===== src/rtl/hus_tick_gen.sv =====
// HUS sound engine timing and channel sequencer: prescaler, sample/tick strobes,
// reload-mask capture and a one-channel-per-clock scan after every sample.
module hus_tick_gen #(
  parameter int PRESCALE = 28,
  parameter int CHANNELS = 32
) (
  input  logic        clk,
  input  logic        res,
  input  logic        enable,
  input  logic [31:0] reload,
  input  logic [7:0]  sample_rate,
  input  logic [9:0]  tick_rate,
  output logic        sample_stb,
  output logic        tick_stb,
  output logic        chan_stb,
  output logic [4:0]  chan_num,
  output logic        chan_reload,
  output logic        overrun
);

  localparam int PW = (PRESCALE > 1) ? $clog2(PRESCALE) : 1;
  localparam logic [PW-1:0] PRE_LAST  = PW'(PRESCALE - 1);
  localparam logic [4:0]    CHAN_LAST = 5'(CHANNELS - 1);
  localparam logic [31:0]   CHAN_MASK = (CHANNELS >= 32) ? 32'hFFFF_FFFF
                                                         : ((32'd1 << CHANNELS) - 32'd1);

  typedef enum logic {IDLE, SCAN} state_t;

  state_t         state_q, state_d;
  logic [PW-1:0]  pre_cnt_q, pre_cnt_d;
  logic [7:0]     smp_cnt_q, smp_cnt_d;
  logic [9:0]     tck_cnt_q, tck_cnt_d;
  logic           sample_stb_q, sample_stb_d;
  logic           tick_stb_q, tick_stb_d;
  logic [4:0]     chan_num_q, chan_num_d;
  logic [31:0]    reload_lat_q, reload_lat_d;
  logic           overrun_q, overrun_d;
  logic           pre_stb, smp_evt, tck_evt;
  logic [31:0]    clear_mask, capture_mask;

  always_comb begin
    pre_cnt_d    = pre_cnt_q;
    smp_cnt_d    = smp_cnt_q;
    tck_cnt_d    = tck_cnt_q;
    state_d      = state_q;
    chan_num_d   = chan_num_q;
    overrun_d    = overrun_q;
    smp_evt      = 1'b0;
    tck_evt      = 1'b0;
    clear_mask   = '0;
    capture_mask = '0;

    pre_stb = (pre_cnt_q == PRE_LAST);
    if (pre_stb) pre_cnt_d = '0;
    else         pre_cnt_d = pre_cnt_q + PW'(1);

    // >= rather than == so a lowered rate wraps at once instead of rolling past 255
    if (pre_stb) begin
      if (smp_cnt_q >= sample_rate) begin
        smp_cnt_d = '0;
        smp_evt   = 1'b1;
      end else begin
        smp_cnt_d = smp_cnt_q + 8'd1;
      end
    end

    if (smp_evt) begin
      if (tck_cnt_q >= tick_rate) begin
        tck_cnt_d = '0;
        tck_evt   = 1'b1;
      end else begin
        tck_cnt_d = tck_cnt_q + 10'd1;
      end
    end

    sample_stb_d = smp_evt;
    tick_stb_d   = tck_evt;

    case (state_q)
      IDLE: begin
        if (sample_stb_q) begin
          state_d    = SCAN;
          chan_num_d = '0;
        end
      end
      SCAN: begin
        clear_mask[chan_num_q] = 1'b1;
        if (sample_stb_q) overrun_d = 1'b1;
        if (chan_num_q == CHAN_LAST) begin
          state_d    = IDLE;
          chan_num_d = '0;
        end else begin
          chan_num_d = chan_num_q + 5'd1;
        end
      end
      default: state_d = IDLE;
    endcase

    // Capture is OR-ed in after the clear so a bit re-requested on this tick survives
    if (tick_stb_q) capture_mask = reload & CHAN_MASK;
    reload_lat_d = (reload_lat_q & ~clear_mask) | capture_mask;

    if (!enable) begin
      pre_cnt_d    = '0;
      smp_cnt_d    = '0;
      tck_cnt_d    = '0;
      sample_stb_d = 1'b0;
      tick_stb_d   = 1'b0;
      state_d      = IDLE;
      chan_num_d   = '0;
    end
  end

  always_ff @(posedge clk) begin
    if (res) begin
      state_q      <= IDLE;
      pre_cnt_q    <= '0;
      smp_cnt_q    <= '0;
      tck_cnt_q    <= '0;
      sample_stb_q <= 1'b0;
      tick_stb_q   <= 1'b0;
      chan_num_q   <= '0;
      reload_lat_q <= '0;
      overrun_q    <= 1'b0;
    end else begin
      state_q      <= state_d;
      pre_cnt_q    <= pre_cnt_d;
      smp_cnt_q    <= smp_cnt_d;
      tck_cnt_q    <= tck_cnt_d;
      sample_stb_q <= sample_stb_d;
      tick_stb_q   <= tick_stb_d;
      chan_num_q   <= chan_num_d;
      reload_lat_q <= reload_lat_d;
      overrun_q    <= overrun_d;
    end
  end

  assign sample_stb  = sample_stb_q;
  assign tick_stb    = tick_stb_q;
  assign chan_stb    = (state_q == SCAN);
  assign chan_num    = chan_num_q;
  assign chan_reload = (state_q == SCAN) & reload_lat_q[chan_num_q];
  assign overrun     = overrun_q;

endmodule


===== config.mk =====
export PLATFORM = asap7
export DESIGN_NAME = hus_tick_gen
export DESIGN_NICKNAME = d
export VERILOG_FILES = /design/src/rtl/hus_tick_gen.sv
export SDC_FILE = /design/constraint.sdc
export NUM_CORES = 1
export LEC_CHECK = 0
export BUFFER_PORTS_ARGS = -buffer_cell BUFx4_ASAP7_75t_R
export CORE_MARGIN = 0.75
export CORE_UTILIZATION = 36
export CORNER = BC
export CTS_CLUSTER_DIAMETER = 5
export DETAILED_ROUTE_END_ITERATION = 6
export SETUP_SLACK_MARGIN = 20.0
export SYNTH_ARGS = -nofsm -noshare
export SYNTH_HDL_FRONTEND = slang
export SYNTH_SLANG_ARGS = --single-unit

===== constraint.sdc =====
# times in ps, capacitances in fF
create_clock -name clk -period 512 [get_ports clk]
set_input_delay 51.2 -clock clk [delete_from_list [all_inputs] [get_ports clk]]
set_output_delay 51.2 -clock clk [all_outputs]
set_load 1 [all_outputs]

# Yosys cells after proc, flatten, opt, wreduce, memory -nomap -nowiden
# Cells that the tools add are included.
# Widths: inputs -> output; s select.
classes:
  n_eq_ne: 3
  n_reduce_logical: 5
  bitwise: 7
  n_mux: 17
  addsub: 4
  n_lt_le_gt_ge: 4
ops:
  columns: ["op", "n"]
  rows:
  - ["$mux 32", 2]
  - ["$and 32x32->32", 1]
  - ["$not 32->32", 1]
  - ["$or 32x32->32", 1]
  - ["$add 10x1->10 const B", 1]
  - ["$add 5x1->5 const B", 2]
  - ["$eq 5x5->1 const B", 2]
  - ["$ge 10x10->1", 1]
  - ["$mux 10", 1]
  - ["$mux 5", 2]
  - ["$pmux 5 s2", 1]
  - ["$add 8x1->8 const B", 1]
  - ["$ge 8x8->1", 1]
  - ["$mux 8", 1]
  - ["$mux 1", 7]
  - ["$lt 5x6->1 const B", 1]
  - ["$reduce_or 3->1", 2]
  - ["$bmux 1 s5", 1]
  - ["$demux 1 s5", 1]
  - ["$ge 5x1->1 const B", 1]
  - ["$not 1->1", 3]
  - ["$ne 2x2->1 const B", 1]
  - ["$pmux 1 s2", 1]
  - ["$reduce_and 2->1", 1]
  - ["3 further kinds", 3]
word_totals:
  regBits: 64
  elab_cells: 49
  output_inout_bits: 10

# Longest topological paths before layout
# Gate-level depths: netlist of run 1.
depth:
  word_depth: 8
  ltp_mapped: 8
  mapped_depth_nobuf: 6

# Least setup slack after synthesis of run 1
# OpenSTA, ideal clock, no wires.
synth_path:
  path_type: "flip-flop to output port"
  from: "register chan_num_q[1] (netlist: chan_num[1])"
  to: "output chan_reload"
  path_stages_with_launch: 9
  n_path_buf: 2
  path_slack_ps: 264.8
  arrival_ps: 196.0
  required_time_ps: 460.8
  path_cell_list: "DFFHQNx1 -> BUFx2 -> BUFx3 -> NAND2x1 -> OA211x2 -> OA21x2 -> OR4x1 -> OR4x1 -> AND2x2"
synth_via:
  elab_chain_len: 3
synth_lines:
  columns: ["element", "line", "text"]
  rows:
  - ["start: declaration", "35", "logic [4:0] chan_num_q, chan_num_d;"]
  - ["start signal: assignment", "132", "chan_num_q <= chan_num_d;"]
  - ["$bmux 1 s5", "142", "assign chan_reload = (state_q == SCAN) & reload_lat_q[chan_num_q];"]
  - ["$mux 1 (implied by the code)", "142", null]
  - ["$and 1x1->1", "142", null]
  - ["end: declaration", "17", "output logic chan_reload,"]
# Every way passes these cells. The select of a mux whose other input is x is not followed.

# Final worst setup path of run 1
# Ends and elaborated chain as after synthesis.

==> results.toml, run 1 <==
[sta]
setup_ws_ps = 137
setup_viol = 0
slew_headroom_pct = 32.6
whs_ps = 21.9
final.period_utilization_pct = 73.3
slew_viol_final = 0
worst_clock_skew_ps = 2.76
rsz0062_at_grt = "false"
worst_pin_slew_ps = 216
finalCriticalPeriod_ps = 375
clock.fmax_mhz = 2670
setup-tns-final_ps = 0
finalHoldViolCount = 0

[worst_setup_path]
r2r_slack_ps = 238
r2r_start = "chan_num[1]"
worst_path_largest_cell_delay_ps = 118
timing.rr.end = "reload_lat_q[31]"
rr_worst_depth = 5
crit_slowest_cell = "DFFHQNx1"
crit_family = "flip-flops"
crit_buf_inv = 1
cpMostUsedCell = "OR4x1"
crit_chain = "OA211x2, OA21x2, OR4x1, OR4x1, AND2x2, BUFx4"
crit_arrival_ps = 324
crit_fanout = 37
startpoint_type = "flip-flop"
worst_ep_required_time_ps = 461
cp-end-kind = "primary output"
path_class = "reg -> out"

[power_and_ir_drop]
power_leakage_nw = 40.2
vdd_drop_max_uv = 1890
p_per_area_nw_per_um2 = 6560
fin_total_pwr_mw = 0.401

[route]
drt-initial-drc-count = 99
drt-pass1-iter-count = 3
wl_per_cell_um = 1.85
ant_nets = 0
via_per_inst = 6.76
dr_total_vias = 3772
drc_errors = 0
totalWireLength_mm = 1.03

[final_layout]
n_antenna_cell = 0
drive_above_1_share_pct = 33.0
design_area_sq_um = 61.1
utilization_pct = 43.1
syn2layout_area_growth_pct = 18.7
final_cells = 558
nNetsFinal = 518

[place]
place_ws_ps = 188
place_congestion = 0.521
place_area_sq_um = 58.8
dp_cells = 542
dp_hpwl_um = 750
io_buffers = 62

[status]
status = "completed"

[cts]
path_clk_slew_ps = 17
cts_tree = "done"
insertion_delay_ps = 47
post-cts-setup-buffer-count = 0
cts_buffer_depth = 2
numCtsBuffers = 9
htreeDepth = 3
post_cts_resized = 0
cts_hold_buf = 0
root_buffer = "BUFx4"
cts.sinks = 64

[synthesis]
syn_avg_cell_area_sq_um = 0.125
netlist_instances = 412
synth_seq_cells = 64
yosysSeqAreaShare_pct = 36.3
syn_area_sq_um = 51.4
ys_warn_count = 1
syn_nets = 465
synth_cell_type_count = 38

[die]
die-area_sq_um = 181
die_h_um = 13.5
num_rows = 44
start_util_pct = 36.3
ioPinCount = 63
coreArea_sq_um = 142
die_width_um = 13.5

[grt]
overflow = 0
grt_max_degree = 38
grt_pass1_wl_mm = 1.66
grt_pass1_vias = 3627
grt_usage_pct = 7.17

[min_path]
hp-class = "in -> reg"
hold_start = "reload[8]"
hold_path_depth = 3
whs_endpoint = "reload_lat_q[8]"

[run]
maxCapViolCount = 0
==> area by class of cell <==
class                   instances  area [sq um]
clock buffers                  14          2.17
multi-input cells             286          29.3
flip-flops and latches         64          18.7
inverters                      41          1.81
repair buffers                 63          6.42
well taps                      88          2.57
clock inverters                 2         0.146
fillers                       723          80.7
==> routing by layer <==
metal / global-route usage (%) / vias to the layer above / wire (um) / share of wire (%)
M3: 14.4 / 175 / 502 / 49
M2: 15.6 / 2012 / 420 / 41
M4: 3.03 / 38 / 82 / 8.0
M6: 0 / 0 / 0 / 0
M7: 0 / - / 0 / 0
M5: 1.80 / 0 / 25 / 2.4
M1: - / 1547 / - / -
==> power breakdown <==
group	switching [mW]	leakage (nW)	internal, mW
combinational	0.00991	27.6	0.0155
sequential	0.000531	10.6	0.188
clock	0.0729	2.01	0.114
==> worst min-delay path, cell delays in order <==
cell,delay (ps)
BUFx4,16
NAND2x1,7
AOI21x1,7
==> how the worst max path moves through the flow <==
stage / slack (ps) / cells after the start / endpoint / startpoint
after global placement: 191 / 6 / chan_reload / chan_num[1]
after floorplan: 265 / 8 / chan_reload / chan_num[1]
after detailed placement: 188 / 6 / chan_reload / chan_num[1]
after CTS: 136 / 6 / chan_reload / chan_num[1]
after global routing: 125 / 6 / chan_reload / chan_num[1]
final: 137 / 6 / chan_reload / chan_num[1]
==> flip-flops by register name, summed over array words and instances, names as in the netlist <==
signal	flops
tck_cnt_q	10
pre_cnt_q	5
overrun	1
smp_cnt_q	8
tick_stb	1
reload_lat_q	32
chan_num	5
sample_stb	1
chan_stb	1
==> layout by cell type (no fill, tap or decap), types with 6 or more instances in the layout <==
cell type,synthesis,layout
AND2x2,11,11
AND3x1,35,35
AO21x1,41,41
AO32x1,9,9
AOI21x1,32,32
BUFx4,0,71
DFFHQNx1,64,64
INVx1,40,40
NAND2x1,58,58
NOR2x1,6,6
OA211x2,23,23
OA21x2,9,9
OR2x2,6,6
OR3x1,10,10
XNOR2x2,7,7
==> cell families (layout without fill, tap and decap cells) <==
family	after synthesis	count (layout)	synth area share, %
adders and majority gates	3	3	0.765
xor gates and xnor gates	11	11	3.43
buffers and inverters	62	120	6.75
AOI/OAI and AO/OA	134	134	28.7
and+or+nand+nor	138	138	24.0
DFF	64	64	36.3
==> synthesized netlist by cell type (all sizes together) <==
cell | count | area share (%)
AOI21 | 32 | 7.3
OA211 | 23 | 5.2
OR4 | 4 | 0.79
OA21 | 9 | 1.8
OA222 | 1 | 0.34
AO32 | 9 | 2.0
DFFHQN | 64 | 36
XOR2 | 4 | 1.2
XNOR2 | 7 | 2.2
INV | 41 | 3.5
MAJ | 3 | 0.77
OR3 | 12 | 2.2
OR5 | 3 | 0.71
AND4 | 2 | 0.43
OA22 | 4 | 1.1
OAI22 | 1 | 0.28
AO211 | 1 | 0.45
OAI21 | 5 | 1.1
AO21 | 42 | 7.2
NAND2 | 58 | 9.9
AND2 | 11 | 1.9
AO22 | 4 | 1.0
AOI211 | 1 | 0.34
OR2 | 7 | 1.2
AND3 | 35 | 6.0
AO221 | 2 | 0.57
BUF | 21 | 3.2
NOR2 | 6 | 1.0
Power figures use the tool's default switching activity.
==> run 2, diff against run 1 <==
Clock period 512 ps to 335 ps, I/O delays scaled along.
==> results.toml, run 2 (synthesis gave the netlist of run 1 again) <==
[cts]
htreeDepth = 3
cts.sinks = 64
path_clk_slew_ps = 16
numCtsBuffers = 9
root_buffer = "BUFx4"
cts_tree = "done"
cts_buffer_depth = 2
insertion_delay_ps = 46

[power_and_ir_drop]
power_frac_clock_pct = 42.4
switching_share_pct = 21.3
p_comb_share_pct = 6.9
p_per_area_nw_per_um2 = 9330
fin_total_pwr_mw = 0.569
power_leakage_nw = 40.3
vdd_drop_max_uv = 2450
power_frac_seq_pct = 50.7
net-switching-power_mw = 0.121
p_int_mw = 0.448

[worst_setup_path]
r2r_slack_ps = 110
timing.rr.end = "tck_cnt_q[6]"
startpoint = "chan_num[0]"
worst_ep_required_time_ps = 302
crit_fanout = 14
path_class = "reg -> out"
cp-end-kind = "primary output"
crit_arrival_ps = 270
startpoint_type = "flip-flop"
rr_worst_depth = 6
r2r_start = "pre_cnt_q[2]"
cp-endpoint = "chan_reload"

[final_layout]
nNetsFinal = 521
regMostFlops = "reload_lat_q"
final_common_cell = "BUFx4"
reg_top3 = "reload_lat_q (32), tck_cnt_q (10), smp_cnt_q (8)"
largest_reg_flops = 32
drive_above_1_share_pct = 33.5
mostFrequentLayoutCells = "BUFx4, DFFHQNx1, NAND2x1"
design_area_sq_um = 61.0
utilization_pct = 43.0
syn2layout_area_growth_pct = 18.5
final_cells = 560
n_antenna_cell = 0

[min_path]
hp-class = "in -> reg"

[route]
via_per_inst = 6.78
wl_per_cell_um = 1.85
ant_nets = 0
dr_total_vias = 3794
totalWireLength_mm = 1.04
drc_errors = 0
drt-pass1-iter-count = 2
drt-initial-drc-count = 88

[grt]
grt_pass1_vias = 3755
overflow = 0
grt_max_degree = 33
grt_usage_pct = 7.28
grt_pass1_wl_mm = 1.69

[sta]
slew_headroom_pct = 65.7
slew_viol_final = 0
final.period_utilization_pct = 90.7
worst_clock_skew_ps = 2.65
setup-tns-final_ps = 0
setup_viol = 0
finalCriticalPeriod_ps = 304
clock.fmax_mhz = 3290
finalHoldViolCount = 0
setup_ws_ps = 31.0
rsz0062_at_grt = "false"
worst_pin_slew_ps = 110
whs_ps = 5.19

[die]
start_util_pct = 36.3
die_h_um = 13.5
num_rows = 44
die_width_um = 13.5
coreArea_sq_um = 142
ioPinCount = 63
die-area_sq_um = 181

[place]
dp_cells = 545
place_congestion = 0.529
place_ws_ps = 76.8
place_area_sq_um = 59.1
dp_hpwl_um = 774
io_buffers = 62

[run]
maxCapViolCount = 0

[status]
status = "completed"
==> run 2: area by class of cell <==
type,instances,area [sq um]
Timing Repair Buffer,66,6.74
Tap cell,88,2.57
Multi-Input combinational cell,286,29.3
Clock buffer,14,1.81
Sequential cell,64,18.7
Fill cell,733,80.8
Inverter,41,1.81
Clock inverter,1,0.0729
==> run 2: timing repair <==
| item | CTS | global route |
|---|---|---|
| setup endpoints to repair | 0 | 1 |
| resized for setup | 0 | 1 |
| setup buffers | 0 | 0 |
| hold buffers | 0 | 0 |
==> run 2: how the worst min path moves through the flow <==
| stage | cells past startpoint | end | startpoint | slack [ps] |
|---|---|---|---|---|
| after floorplan | 1 | pre_cnt_q[1] | enable | 34 |
| after global placement | 1 | smp_cnt_q[7] | smp_cnt_q[7] | 45 |
| after detailed placement | 1 | smp_cnt_q[7] | smp_cnt_q[7] | 45 |
| after CTS | 2 | pre_cnt_q[1] | enable | 4 |
| after global routing | 2 | pre_cnt_q[1] | enable | 3 |
| final | 3 | reload_lat_q[3] | reload[3] | 5 |
==> run 2: power by group through the flow <==
stage | sequential [mW] | clock (mW) | combinational (mW)
finish | 0.288 | 0.241 | 0.0392
global route | 0.288 | 0.252 | 0.0408
CTS | 0.289 | 0.244 | 0.0395
detailed placement | 0.299 | 0 | 0.0395
global placement | 0.299 | 0 | 0.0393
floorplan | 0.299 | 0 | 0.0149
==> run 2: critical path, cell delays in order, from the launching register on <==
cell and delay (ps):
DFFHQNx1 37, BUFx3 22, INVx1 25, OA211x2 38
OA21x2 17, OR4x1 26, OR4x1 26, AND2x2 15
BUFx4 18
==> run 2: routing by layer <==
| metal | global-route usage (%) | wire length (um) |
|---|---|---|
| M2 | 15.9 | 421 |
| M3 | 15.0 | 514 |
| M5 | 1.54 | 22 |
| M6 | 0 | 0 |
| M4 | 2.85 | 77 |
| M7 | 0 | 0 |
==> run 3, diff against run 2 <==
--- a/config.mk
+++ b/config.mk
@@ -8,8 +8,9 @@
 export BUFFER_PORTS_ARGS = -buffer_cell BUFx4_ASAP7_75t_R
 export CORE_MARGIN = 0.75
-export CORE_UTILIZATION = 36
+export CORE_UTILIZATION = 52
 export CORNER = BC
 export CTS_CLUSTER_DIAMETER = 5
 export DETAILED_ROUTE_END_ITERATION = 6
+export PLACE_DENSITY = 0.78
 export SETUP_SLACK_MARGIN = 20.0
 export SYNTH_ARGS = -nofsm -noshare
==> constraint.sdc (replaced) <==
# times in ps, capacitances in fF
create_clock -name clk -period 335 [get_ports clk]
set_input_delay 33.5 -clock clk [delete_from_list [all_inputs] [get_ports clk]]
set_output_delay 33.5 -clock clk [all_outputs]
set_load 5 [all_outputs]
==> results.toml, run 3 (synthesis gave the netlist of run 1 again) <==
[sta]
setup-tns-final_ps = 0
whs_ps = 3.18
finalHoldViolCount = 0
setup_ws_ps = 33.2
rsz0062_at_grt = "false"
worst_pin_slew_ps = 136
final.period_utilization_pct = 90.1
setup_viol = 0
finalCriticalPeriod_ps = 302
slew_viol_final = 0
worst_clock_skew_ps = 4.42
slew_headroom_pct = 57.4
clock.fmax_mhz = 3310

[route]
drc_errors = 0
totalWireLength_um = 937
via_per_inst = 6.97
drt-pass1-iter-count = 4
m3_length_um = 472
wl_per_cell_um = 1.71
drt-initial-drc-count = 78
ant_nets = 0
route.m4.wl_um = 69
drt-m2-wl_um = 368
dr_total_vias = 3815

[cts]
post-cts-setup-buffer-count = 0
htreeDepth = 3
cts.sinks = 64
insertion_delay_ps = 48
cts_tree = "done"
path_clk_slew_ps = 27
numCtsBuffers = 9
root_buffer = "BUFx2"
cts_buffer_depth = 2

[power_and_ir_drop]
p_int_mw = 0.510
fin_total_pwr_mw = 0.645
net-switching-power_mw = 0.135
p_comb_share_pct = 6.1
power_frac_seq_pct = 44.5
vdd_drop_max_uv = 5390
p_per_area_nw_per_um2 = 10500
power_frac_clock_pct = 49.4
power_leakage_nw = 41.1
switching_share_pct = 20.9

[min_path]
hp-class = "in -> reg"
hold_start = "reload[5]"
hold_path_depth = 3
whs_endpoint = "reload_lat_q[5]"

[place]
place_ws_ps = 78.8
dp_hpwl_um = 695
place_area_sq_um = 58.6
place_congestion = 0.566
io_buffers = 62
dp_cells = 530

[die]
die-area_sq_um = 131
ioPinCount = 63
die_h_um = 11.4
start_util_pct = 53.3
coreArea_sq_um = 96.6
num_rows = 36
die_width_um = 11.4

[worst_setup_path]
r2r_slack_ps = 107
crit_arrival_ps = 268
worst_ep_required_time_ps = 302
timing.rr.end = "tck_cnt_q[6]"
r2r_start = "pre_cnt_q[2]"
rr_worst_depth = 6
cp-end-kind = "primary output"
path_class = "reg -> out"
crit_fanout = 37
startpoint_type = "flip-flop"

[final_layout]
syn2layout_area_growth_pct = 19.3
n_antenna_cell = 0
largest_reg_flops = 32
nNetsFinal = 523
regMostFlops = "reload_lat_q"
mostFrequentLayoutCells = "DFFHQNx1, BUFx4, NAND2x1"
design_area_sq_um = 61.4
utilization_pct = 63.6
reg_top3 = "reload_lat_q (32), tck_cnt_q (10), smp_cnt_q (8)"
drive_above_1_share_pct = 33.9
final_cells = 547
final_common_cell = "DFFHQNx1"

[status]
status = "completed"

[grt]
grt_max_degree = 38
overflow = 0
grt_usage_pct = 8.95
grt_pass1_vias = 3747
grt_pass1_wl_mm = 1.58

[run]
maxCapViolCount = 0
==> run 3: metal layers <==
metal | global-route usage (%) | up-vias | part of all wire [%]
M1 | - | 1557 | -
M2 | 19.4 | 2037 | 39
M3 | 18.7 | 179 | 50
M4 | 2.92 | 42 | 7.4
M5 | 2.40 | 0 | 2.9
M6 | 0 | 0 | 0
M7 | 0 | - | 0
==> run 3: layout make-up <==
class                           instances  area [sq um]
Tap cell                               72          2.10
Fill cell                             550          35.2
Sequential cell                        64          18.7
Clock buffer                           14          2.43
Inverter                               41          1.82
Timing Repair Buffer                   68          6.87
Clock inverter                          2         0.190
Multi-Input combinational cell        286          29.3
==> run 3: how the worst max path moves through the flow <==
stage / start / endpoint / slack [ps]
2_1_floorplan: chan_num[1] / chan_reload / 100
3_3_place_gp: chan_num[0] / chan_reload / 82
3_5_place_dp: chan_num[0] / chan_reload / 79
4_1_cts: chan_num[0] / chan_reload / 25
5_1_grt: chan_num[1] / chan_reload / 23
6_report: chan_num[1] / chan_reload / 33
==> run 3: power groups by stage <==
stage / combinational (mW) / sequential, mW / clock (mW)
after floorplan: 0.0149 / 0.299 / 0
after global placement: 0.0390 / 0.299 / 0
after detailed placement: 0.0393 / 0.299 / 0
after CTS: 0.0394 / 0.287 / 0.318
after global routing: 0.0410 / 0.287 / 0.328
final: 0.0394 / 0.287 / 0.318
==> run 3: what timing repair did <==
| action | 4_1_cts | 5_1_grt |
|---|---|---|
| hold endpoints to repair | 0 | 2 |
| resized for setup | 0 | 3 |
| hold buffers | 0 | 1 |
| endpoints found under the setup margin | 0 | 1 |
==> run 3: worst max-delay path, cell delays in order (launching register included) <==
cell and delay [ps]:
DFFHQNx1 41, BUFx4f 31, NAND2x1 9, OA211x2 27
OA21x2 17, OR4x1 26, OR4x1 26, AND2x2 15
BUFx4 21
